**src/rtl/cpu_pkg.sv**
```systemverilog
// Shared definitions for the 16-bit / 12-bit-PC five-stage CPU.
// Field positions, widths and the hazard controller FSM encoding.
package cpu_pkg;

    localparam int INST_W = 16;
    localparam int PC_W   = 12;
    localparam int REG_W  = 4;

    localparam logic [INST_W-1:0] NOP = 16'h0000;

    localparam int RS_HI = 7;
    localparam int RS_LO = 4;
    localparam int RT_HI = 3;
    localparam int RT_LO = 0;

    typedef enum logic [1:0] {
        ST_RUN     = 2'd0,
        ST_LDUSE   = 2'd1,
        ST_MEMWAIT = 2'd2
    } state_t;

endpackage

```
**src/rtl/sat_counter.sv**
```systemverilog
// Saturating up-counter used for pipeline performance statistics.
// Holds at all-ones instead of wrapping.
module sat_counter #(
    parameter int CNT_W = 16
) (
    input  logic             clk,
    input  logic             reset,
    input  logic             inc,
    output logic [CNT_W-1:0] cnt
);

    function automatic logic [CNT_W-1:0] sat_inc(input logic [CNT_W-1:0] v);
        if (&v) begin
            return v;
        end
        return v + 1'b1;
    endfunction

    always_ff @(posedge clk or negedge reset) begin
        if (!reset) begin
            cnt <= '0;
        end else if (inc) begin
            cnt <= sat_inc(cnt);
        end
    end

endmodule

```
**src/rtl/hazard_ctrl.sv**
```systemverilog
// Hazard and stall controller: load-use bubbles, branch flushes and memory
// wait stalls; outputs are combinational from FSM state plus inputs.
module hazard_ctrl
    import cpu_pkg::*;
#(
    parameter int LOAD_LAT = 1,
    parameter int CNT_W    = 16
) (
    input  logic              clk,
    input  logic              reset,
    input  logic [INST_W-1:0] instD,
    input  logic              useRsD,
    input  logic              useRtD,
    input  logic [REG_W-1:0]  rdE,
    input  logic              memReadE,
    input  logic              branchTakenE,
    input  logic              memReqM,
    input  logic              memReadyM,
    output logic              stallF,
    output logic              stallD,
    output logic              stallE,
    output logic              stallM,
    output logic              flushD,
    output logic              flushE,
    output logic              busy,
    output logic [CNT_W-1:0]  stallCnt,
    output logic [CNT_W-1:0]  flushCnt
);

    localparam logic [1:0] LAT_M1 = 2'(LOAD_LAT - 1);

    state_t     state, state_n;
    logic [1:0] lcnt, lcnt_n;

    logic [REG_W-1:0] rs, rt;
    logic             load_use, mem_wait;
    logic             unused_inst;

    logic sf_c, sd_c, se_c, sm_c, fd_c, fe_c;

    assign rs          = instD[RS_HI:RS_LO];
    assign rt          = instD[RT_HI:RT_LO];
    assign unused_inst = ^instD[INST_W-1:RS_HI+1];

    // r0 is hardwired zero, so a load targeting it can never create a hazard
    assign load_use = memReadE && (rdE != '0) &&
                      ((useRsD && (rs == rdE)) || (useRtD && (rt == rdE)));
    assign mem_wait = memReqM && !memReadyM;

    always_comb begin
        state_n = state;
        lcnt_n  = lcnt;
        sf_c    = 1'b0;
        sd_c    = 1'b0;
        se_c    = 1'b0;
        sm_c    = 1'b0;
        fd_c    = 1'b0;
        fe_c    = 1'b0;
        case (state)
            ST_RUN: begin
                if (mem_wait) begin
                    sf_c    = 1'b1;
                    sd_c    = 1'b1;
                    se_c    = 1'b1;
                    sm_c    = 1'b1;
                    state_n = ST_MEMWAIT;
                end else if (branchTakenE) begin
                    // the dependent instruction is flushed, so any load-use is moot
                    fd_c = 1'b1;
                    fe_c = 1'b1;
                end else if (load_use) begin
                    sf_c   = 1'b1;
                    sd_c   = 1'b1;
                    fe_c   = 1'b1;
                    lcnt_n = LAT_M1;
                    if (LOAD_LAT > 1) begin
                        state_n = ST_LDUSE;
                    end
                end
            end
            ST_LDUSE: begin
                sf_c = 1'b1;
                sd_c = 1'b1;
                if (mem_wait) begin
                    // freeze the bubble count; holding D/E overrides the bubble insert
                    se_c = 1'b1;
                    sm_c = 1'b1;
                end else begin
                    fe_c = 1'b1;
                    if (lcnt == 2'd1) begin
                        lcnt_n  = 2'd0;
                        state_n = ST_RUN;
                    end else begin
                        lcnt_n = lcnt - 2'd1;
                    end
                end
            end
            ST_MEMWAIT: begin
                if (mem_wait) begin
                    sf_c = 1'b1;
                    sd_c = 1'b1;
                    se_c = 1'b1;
                    sm_c = 1'b1;
                end else begin
                    state_n = ST_RUN;
                end
            end
            default: begin
                state_n = ST_RUN;
                lcnt_n  = 2'd0;
            end
        endcase
    end

    always_ff @(posedge clk or negedge reset) begin
        if (!reset) begin
            state <= ST_RUN;
            lcnt  <= 2'd0;
        end else begin
            state <= state_n;
            lcnt  <= lcnt_n;
        end
    end

    // reset gates the outputs asynchronously so nothing leaks while reset is low
    assign stallF = sf_c && reset;
    assign stallD = sd_c && reset;
    assign stallE = se_c && reset;
    assign stallM = sm_c && reset;
    assign flushD = fd_c && reset;
    assign flushE = fe_c && reset;
    assign busy   = (state != ST_RUN) && reset;

    sat_counter #(.CNT_W(CNT_W)) u_stall_cnt (
        .clk   (clk),
        .reset (reset),
        .inc   (stallF),
        .cnt   (stallCnt)
    );

    sat_counter #(.CNT_W(CNT_W)) u_flush_cnt (
        .clk   (clk),
        .reset (reset),
        .inc   (flushD),
        .cnt   (flushCnt)
    );

endmodule
```
**config.mk**
```make
export PLATFORM = ihp-sg13g2
export DESIGN_NAME = hazard_ctrl
export DESIGN_NICKNAME = d
export VERILOG_FILES = /design/src/rtl/cpu_pkg.sv /design/src/rtl/sat_counter.sv /design/src/rtl/hazard_ctrl.sv
export SDC_FILE = /design/constraint.sdc
export NUM_CORES = 1
export LEC_CHECK = 0
export BUFFER_PORTS_ARGS = -buffer_cell sg13g2_buf_4
export CAP_MARGIN = 20
export CELL_PAD_IN_SITES_DETAIL_PLACEMENT = 0
export CELL_PAD_IN_SITES_GLOBAL_PLACEMENT = 1
export CORE_MARGIN = 20
export CORE_UTILIZATION = 40
export CTS_CLUSTER_SIZE = 5
export DETAILED_ROUTE_END_ITERATION = 16
export GPL_TIMING_DRIVEN = 0
export PLACE_DENSITY_LB_ADDON = 0.1
export SYNTH_ARGS = -nofsm -noshare
export SYNTH_HDL_FRONTEND = slang
export SYNTH_SLANG_ARGS = --single-unit
```
**constraint.sdc**
```tcl
create_clock -name clk -period 1.5 [get_ports clk]
set_input_delay 0.15 -clock clk [delete_from_list [all_inputs] [get_ports clk]]
set_output_delay 0.15 -clock clk [all_outputs]
set_load 0.005 [all_outputs]
```
==> results of run 1 <==
per-stage QoR:
stage          util, %  setup TNS, ps
2_1_floorplan        -              0
3_3_place_gp      54.1          -23.9
3_5_place_dp      54.8          -3390
4_1_cts           57.1              0
5_1_grt           57.1              0
6_report          57.1              0
registers in the layout, summed over array words and instances, names as in the netlist:
register and flops:
u_flush_cnt.cnt 16, state 1, u_stall_cnt.cnt 16
worst min path at each step:
stage	startpoint	to	slack [ps]	cells past startpoint
2_1_floorplan	reset	state[1]	250	0
3_3_place_gp	u_flush_cnt.cnt[2]	u_flush_cnt.cnt[2]	280	1
3_5_place_dp	u_flush_cnt.cnt[9]	u_flush_cnt.cnt[9]	290	1
4_1_cts	reset	u_stall_cnt.cnt[9]	100	1
5_1_grt	memReqM	state[1]	110	3
6_report	memReqM	state[1]	110	3
worst max-delay path, delay by kind of cell (launching register included):
| family | cells | cell delay [ps] |
|---|---|---|
| flip-flops | 1 | 240 |
| AND/OR/NAND/NOR | 4 | 690 |
| multiplexers | 1 | 160 |
| buffers and inverters | 1 | 120 |
cells by family after synthesis:
| kind of cell | Yosys count | share of synthesized area [%] |
|---|---|---|
| muxes | 5 | 2.92 |
| and+or+nand+nor | 78 | 23.9 |
| xor gates and xnor gates | 30 | 14.0 |
| DFF | 33 | 52.0 |
| AOI/OAI and AO/OA | 10 | 3.21 |
| buffers and inverters | 16 | 3.97 |
area by class of cell:
class	count	area, um^2	share of cell area, %
Multi-Input combinational cell	123	1370	32.8
Inverter	10	54.4	1.30
Clock inverter	7	38.1	0.913
Buffer	6	68.9	1.65
Sequential cell	33	1620	38.8
Timing Repair Buffer	64	893	21.4
Clock buffer	9	131	3.13
cell usage after synthesis:
library cell	number
a21o_1	1
a21oi_1	4
a22oi_1	3
and2_1	9
and3_1	3
and3_2	1
buf_1	3
buf_2	1
buf_4	1
buf_8	1
dfrbpq_1	33
inv_1	10
mux2_1	5
nand2_1	17
nand2b_1	6
nand3_1	16
nand4_1	7
nor2_1	6
nor2b_2	1
nor3_1	4
nor3_2	2
nor4_1	2
nor4_2	2
o21ai_1	2
or2_1	1
or3_1	1
xnor2_1	16
xor2_1	14
metal layers:
layer / vias up / GRT usage [%] / wire length (um)
Metal2: 630 / 13.3 / 3190
Metal3: 8 / 9.54 / 3130
Metal1: 756 / - / -
Metal5: - / 0 / 0
Metal4: 0 / 0 / 25
power breakdown:
group	total, mW	internal (mW)	switching, mW
sequential	1.45	1.35	0.0946
combinational	0.326	0.215	0.111
clock	0.451	0.233	0.218
timing repair:
item,in CTS,in global routing
gates cloned,0,0
setup endpoints to repair,6,8
resized for setup,1,1
pin swaps,0,1
cell usage in the layout, fill, tap and decap left out, drive strengths merged, types with 2 or more instances in the layout:
cell type / netlist / layout
nor2: 6 / 6
and2: 9 / 9
nor3: 6 / 6
inv: 10 / 17
nand4: 7 / 7
nor4: 4 / 4
xor2: 14 / 14
dfrbpq: 33 / 33
a22oi: 3 / 3
nand2: 17 / 17
nand3: 16 / 16
and3: 4 / 4
buf: 6 / 79
mux2: 5 / 5
nand2b: 6 / 6
o21ai: 2 / 2
xnor2: 16 / 16
a21oi: 4 / 4
==> metrics.md, run 1 <==
| Metric | Value |
|---|---|
| Nets@finish | `between 200 and 300` |
| CP Capture Point | `u_stall_cnt.cnt[13]` |
| Vias per Instance | `5.53` |
| Worst Setup SP | `u_stall_cnt.cnt[2]` |
| Post-synthesis sequential area ratio | `52.0%` |
| Ratio of cells with drive above 1 in the final layout | `30.6%` |
| DR WL/cell | `25.2 um` |
| Diode count | `0` |
| CTS tree | `done` |
| Period utilization | `a little under 90%` |
| Synth unique cells | `28` |
| Pleak | `between 200 and 250 nW` |
| Setup Skew | `4.52 ps` |
| Site Rows | `22` |
| Die X | `128 um` |
| Placed Cells | `237` |
| R2R cell count | `6` |
| Worst vdd ir | `3.31 mV` |
| Post-CTS Hold Buffers | `0` |
| CP Max Fanout | `6` |
| Yosys warns | `1` |
| Number of detailed-route iterations in the first pass | `4` |
| Global-route wire length before repair | `9.73 mm` |
| Fmax achieved | `751 MHz` |
| Final Hold Fails | `0` |
| Routed wire length | `6.34 mm` |
| Yosys reg bits | `33` |
| Worst-case clock buffer depth | `2` |
| Power per cell area | `533 nW/um^2` |
| Crit start category | `register` |
| Number of well taps | `0` |
| Post-synth top area share | `between 50% and 60%` |
| Reg2Reg Launch Point | `u_stall_cnt.cnt[2]` |
| Max-fanout violation count | `0` |
| Die area | `16,400 um^2` |
| Core ar. | `7300 um^2` |
| PortBufs | `58` |
| Reg2Reg Capture Point | `u_stall_cnt.cnt[13]` |
| Slew HR | `87.9%` |
| Pin count of the biggest net entering global routing | `9` |
| Post-Place Cell Area | `roughly 4000 um^2` |
| Placer Congestion | `between 0.5 and 0.6` |
| Later-pin clock latency in the skew report | `220 ps` |
| Mapped Area | `3110 um^2` |
| Num CTS Buffers | `9` |
| WP data arrival | `~1400 ps` |
| Synthesized area per cell | `18.1 um^2` |
| Clk sinks | `33` |
| Vias in the first global route | `1,505` |
| H-tree levels | `3` |
| WP data required | `roughly 1600 ps` |
| Residual DRC count | `0` |
| Die Ht | `roughly 130 um` |
| Max stage delay on crit path | `~240 ps` |
| Non-Filler Instances | `252` |
| # fillers | `between 400 and 500` |
| Max-slew violations | `0` |
| Worst Hold Slack | `114 ps` |
| Post-Syn Instances | `around 170` |
| Synth area leaders | `dfrbpq_1 52%, xnor2_1 7.5%, xor2_1 6.5%` |
| Synth area leader | `dfrbpq_1` |
| Initial antenna violation count | `0` |
| Endpoints failing setup | `0` |
| Root buffer cell | `buf_4` |
| Final worst setup slack | `168 ps` |
| Vias | `1,394` |
| WS Path Type | `register to register` |
| Iteration-0 DRC Markers | `47` |
| Tot Pwr | `between 2 and 2.5 mW` |
| Area growth from synthesis to layout | `34.1%` |
| I/O Pins | `67` |
| Hold Crit Class | `primary input to register` |
| Number of post-CTS setup repair buffers | `0` |
| Post-route ant nets | `0` |
| Post-Place Setup Slack | `-281 ps` |
| Initial Util | `42.6%` |
| CP cell instances | `nand4_1 > nor3_1 > and2_1 > buf_1 > nand4_1 > mux2_1` |
| Max Cap Viol | `0` |
| Design Area, Final | `4170 um^2` |
| Slew of the pin with the lowest slew margin | `303 ps` |
| Outcome | `complete, no violations` |
| GRT overflow | `0` |
| Tmin final | `1330 ps` |
| CTS clock-pin slew for the worst setup and hold paths | `40 ps` |
| Cell mode on critical path | `nand4_1` |
| Syn Nets | `200` |
| CP max stage cell | `dfrbpq_1` |
| Worst setup EP type | `register` |
| Reg2Reg Setup Slack | `170 ps` |
| GRT Util Overall | `5.60%` |
| Hpwl dp | `~5.2 mm` |
| RSZ-0062 raised after global routing | `no` |
Power figures use the tool's default switching activity.
==> run 2, diff against run 1 <==
==> constraint.sdc (replaced) <==
create_clock -name clk -period 1.55 [get_ports clk]
set_input_delay 0.155 -clock clk [delete_from_list [all_inputs] [get_ports clk]]
set_output_delay 0.155 -clock clk [all_outputs]
set_load 0.005 [all_outputs]
==> metrics.md, run 2 (same netlist as run 1, synthesis figures left out) <==
| Metric | Value |
|---|---|
| Outcome | `complete, no violations` |
| Fmax achieved | `slightly above 700 MHz` |
| WS Path Type | `primary input to register` |
| Final Hold Fails | `0` |
| Worst setup EP type | `register` |
| Post-route ant nets | `0` |
| Post-Place Setup Slack | `-236 ps` |
| Die X | `128 um` |
| Placer Congestion | `0.587` |
| Most frequent cells in the layout | `69 x buf_4, 33 x dfrbpq_1, 17 x inv_1, 17 x nand2_1` |
| Iteration-0 DRC Markers | `59` |
| Endpoints failing setup | `0` |
| Vias | `1,389` |
| DR WL/cell | `25.0 um` |
| Max-slew violations | `0` |
| Metal3 usage in global routing | `9.54%` |
| Tmin final | `1420 ps` |
| Die area | `16,400 um^2` |
| Area growth from synthesis to layout | `34.4%` |
| Number of well taps | `0` |
| Final worst setup slack | `132 ps` |
| CTS resizes | `0` |
| Vias in the first global route | `1,504` |
| Hold Crit Class | `primary input to async pin` |
| Root buffer cell | `buf_4` |
| Global-route wire length before repair | `~10 mm` |
| CP max stage cell | `nand3_1` |
| Num CTS Buffers | `9` |
| Clk sinks | `33` |
| # fillers | `403` |
| GRT overflow | `0` |
| Number of detailed-route iterations in the first pass | `4` |
| Nets@finish | `between 200 and 300` |
| Grt Metal4 use | `0%` |
| Pin count of the biggest net entering global routing | `9` |
| I/O Pins | `67` |
| Residual DRC count | `0` |
| CTS clock-pin slew for the worst setup and hold paths | `around 40 ps` |
| Slew of the pin with the lowest slew margin | `about 310 ps` |
| WP data required | `1650 ps` |
| Worst vdd ir | `3.20 mV` |
| Bufs and invs on worst path | `3` |
| WL Metal3 | `approximately 3.1 mm` |
| Setup Skew | `between 4 and 5 ps` |
| Largest regs | `u_flush_cnt.cnt: 16 flops, u_stall_cnt.cnt: 16 flops, state: 1 flops` |
| Crit start category | `primary input` |
| H-tree levels | `3` |
| Number of post-CTS setup repair buffers | `0` |
| Metal2 Wirelength | `3.19 mm` |
| CP top delay family | `simple AND/OR/NAND/NOR gates` |
| Power per cell area | `around 500 nW/um^2` |
| Storage element area | `approximately 1600 um^2` |
| CP cell instances | `buf_4 > buf_1 > buf_4 > nor2b_2 > nand3_1 > nor3_2 > and3_2 > nand3_1 > xnor2_1` |
| Routed wire length | `6.33 mm` |
| Period utilization | `91.5%` |
| Core ar. | `7300 um^2` |
| CTS tree | `done` |
| PortBufs | `just under 60` |
| Most common cell after layout, fill and taps aside | `buf_4` |
| Max Cap Viol | `0` |
| Area of the multi-input gates | `1370 um^2` |
| Diode count | `0` |
| Worst-case clock buffer depth | `2` |
| Initial Util | `42.6%` |
| Max stage delay on crit path | `220 ps` |
| Site Rows | `22` |
| RSZ-0062 raised after global routing | `no` |
| Post-CTS Hold Buffers | `0` |
| Max-fanout violation count | `0` |
| Slew HR | `87.8%` |
| Tot Pwr | `approximately 2.2 mW` |
| GRT Metal2 Usage | `13.2%` |
| Metal4 WL | `18 um` |
| Vias per Instance | `~5.5` |
| Initial antenna violation count | `0` |
| Pleak | `225 nW` |
| Ratio of cells with drive above 1 in the final layout | `30.4%` |
| WP data arrival | `roughly 1500 ps` |
| GRT Util Overall | `5.59%` |
| Later-pin clock latency in the skew report | `220 ps` |
| Die Ht | `128 um` |
| CP Max Fanout | `8` |
| GRT Max-Usage Layer | `Metal2` |
| Hpwl dp | `5.22 mm` |
[run 2: cell count changes in the layout (fill, tap and decap cells not counted), sizes merged]
cell	before	now
buf	79	80
[run 2: layer usage]
metal   share of wire, %  vias up
Metal4              0.28        0
Metal5                 0        -
Metal1                 -      759
Metal2                50      624
Metal3                49        6
[run 2: path summary, 6_finish.rpt]
path                                    start                   to  slack [ps]  cells past startpoint
max in group asynchronous               reset   u_stall_cnt.cnt[0]         890                      3
min                                     reset   u_stall_cnt.cnt[9]         110                      1
max                                     reset   u_flush_cnt.cnt[9]         130                      9
min in group clk                      memReqM             state[1]         120                      3
min reg2reg                u_flush_cnt.cnt[4]   u_flush_cnt.cnt[4]         300                      1
max reg2reg                u_stall_cnt.cnt[2]  u_stall_cnt.cnt[13]         220                      6
[run 2: cell type report]
type,instances,area share (%)
Sequential cell,33,38.7
Multi-Input combinational cell,123,32.8
Timing Repair Buffer,65,21.5
Clock buffer,9,3.13
Buffer,6,1.65
Inverter,10,1.30
Clock inverter,7,0.912
[run 2: metrics by stage]
stage / TNS (ps) / cells / hold WS, ps / utilization [%] / area (um^2)
final: 0 / 253 / 113 / 57.2 / 4180
after global routing: 0 / 253 / 95.7 / 57.2 / 4180
after CTS: 0 / 253 / 108 / 57.1 / 4170
after detailed placement: -2490 / 237 / 287 / 54.8 / 4000
after global placement: 0 / 230 / 283 / 54.1 / 3950
after floorplan: 0 / 172 / 252 / - / 3110
[run 2: where the power goes]
part / internal (mW) / total (mW) / switching, mW
sequential: 1.31 / 1.40 / 0.0915
combinational: 0.208 / 0.315 / 0.107
clock: 0.226 / 0.437 / 0.211
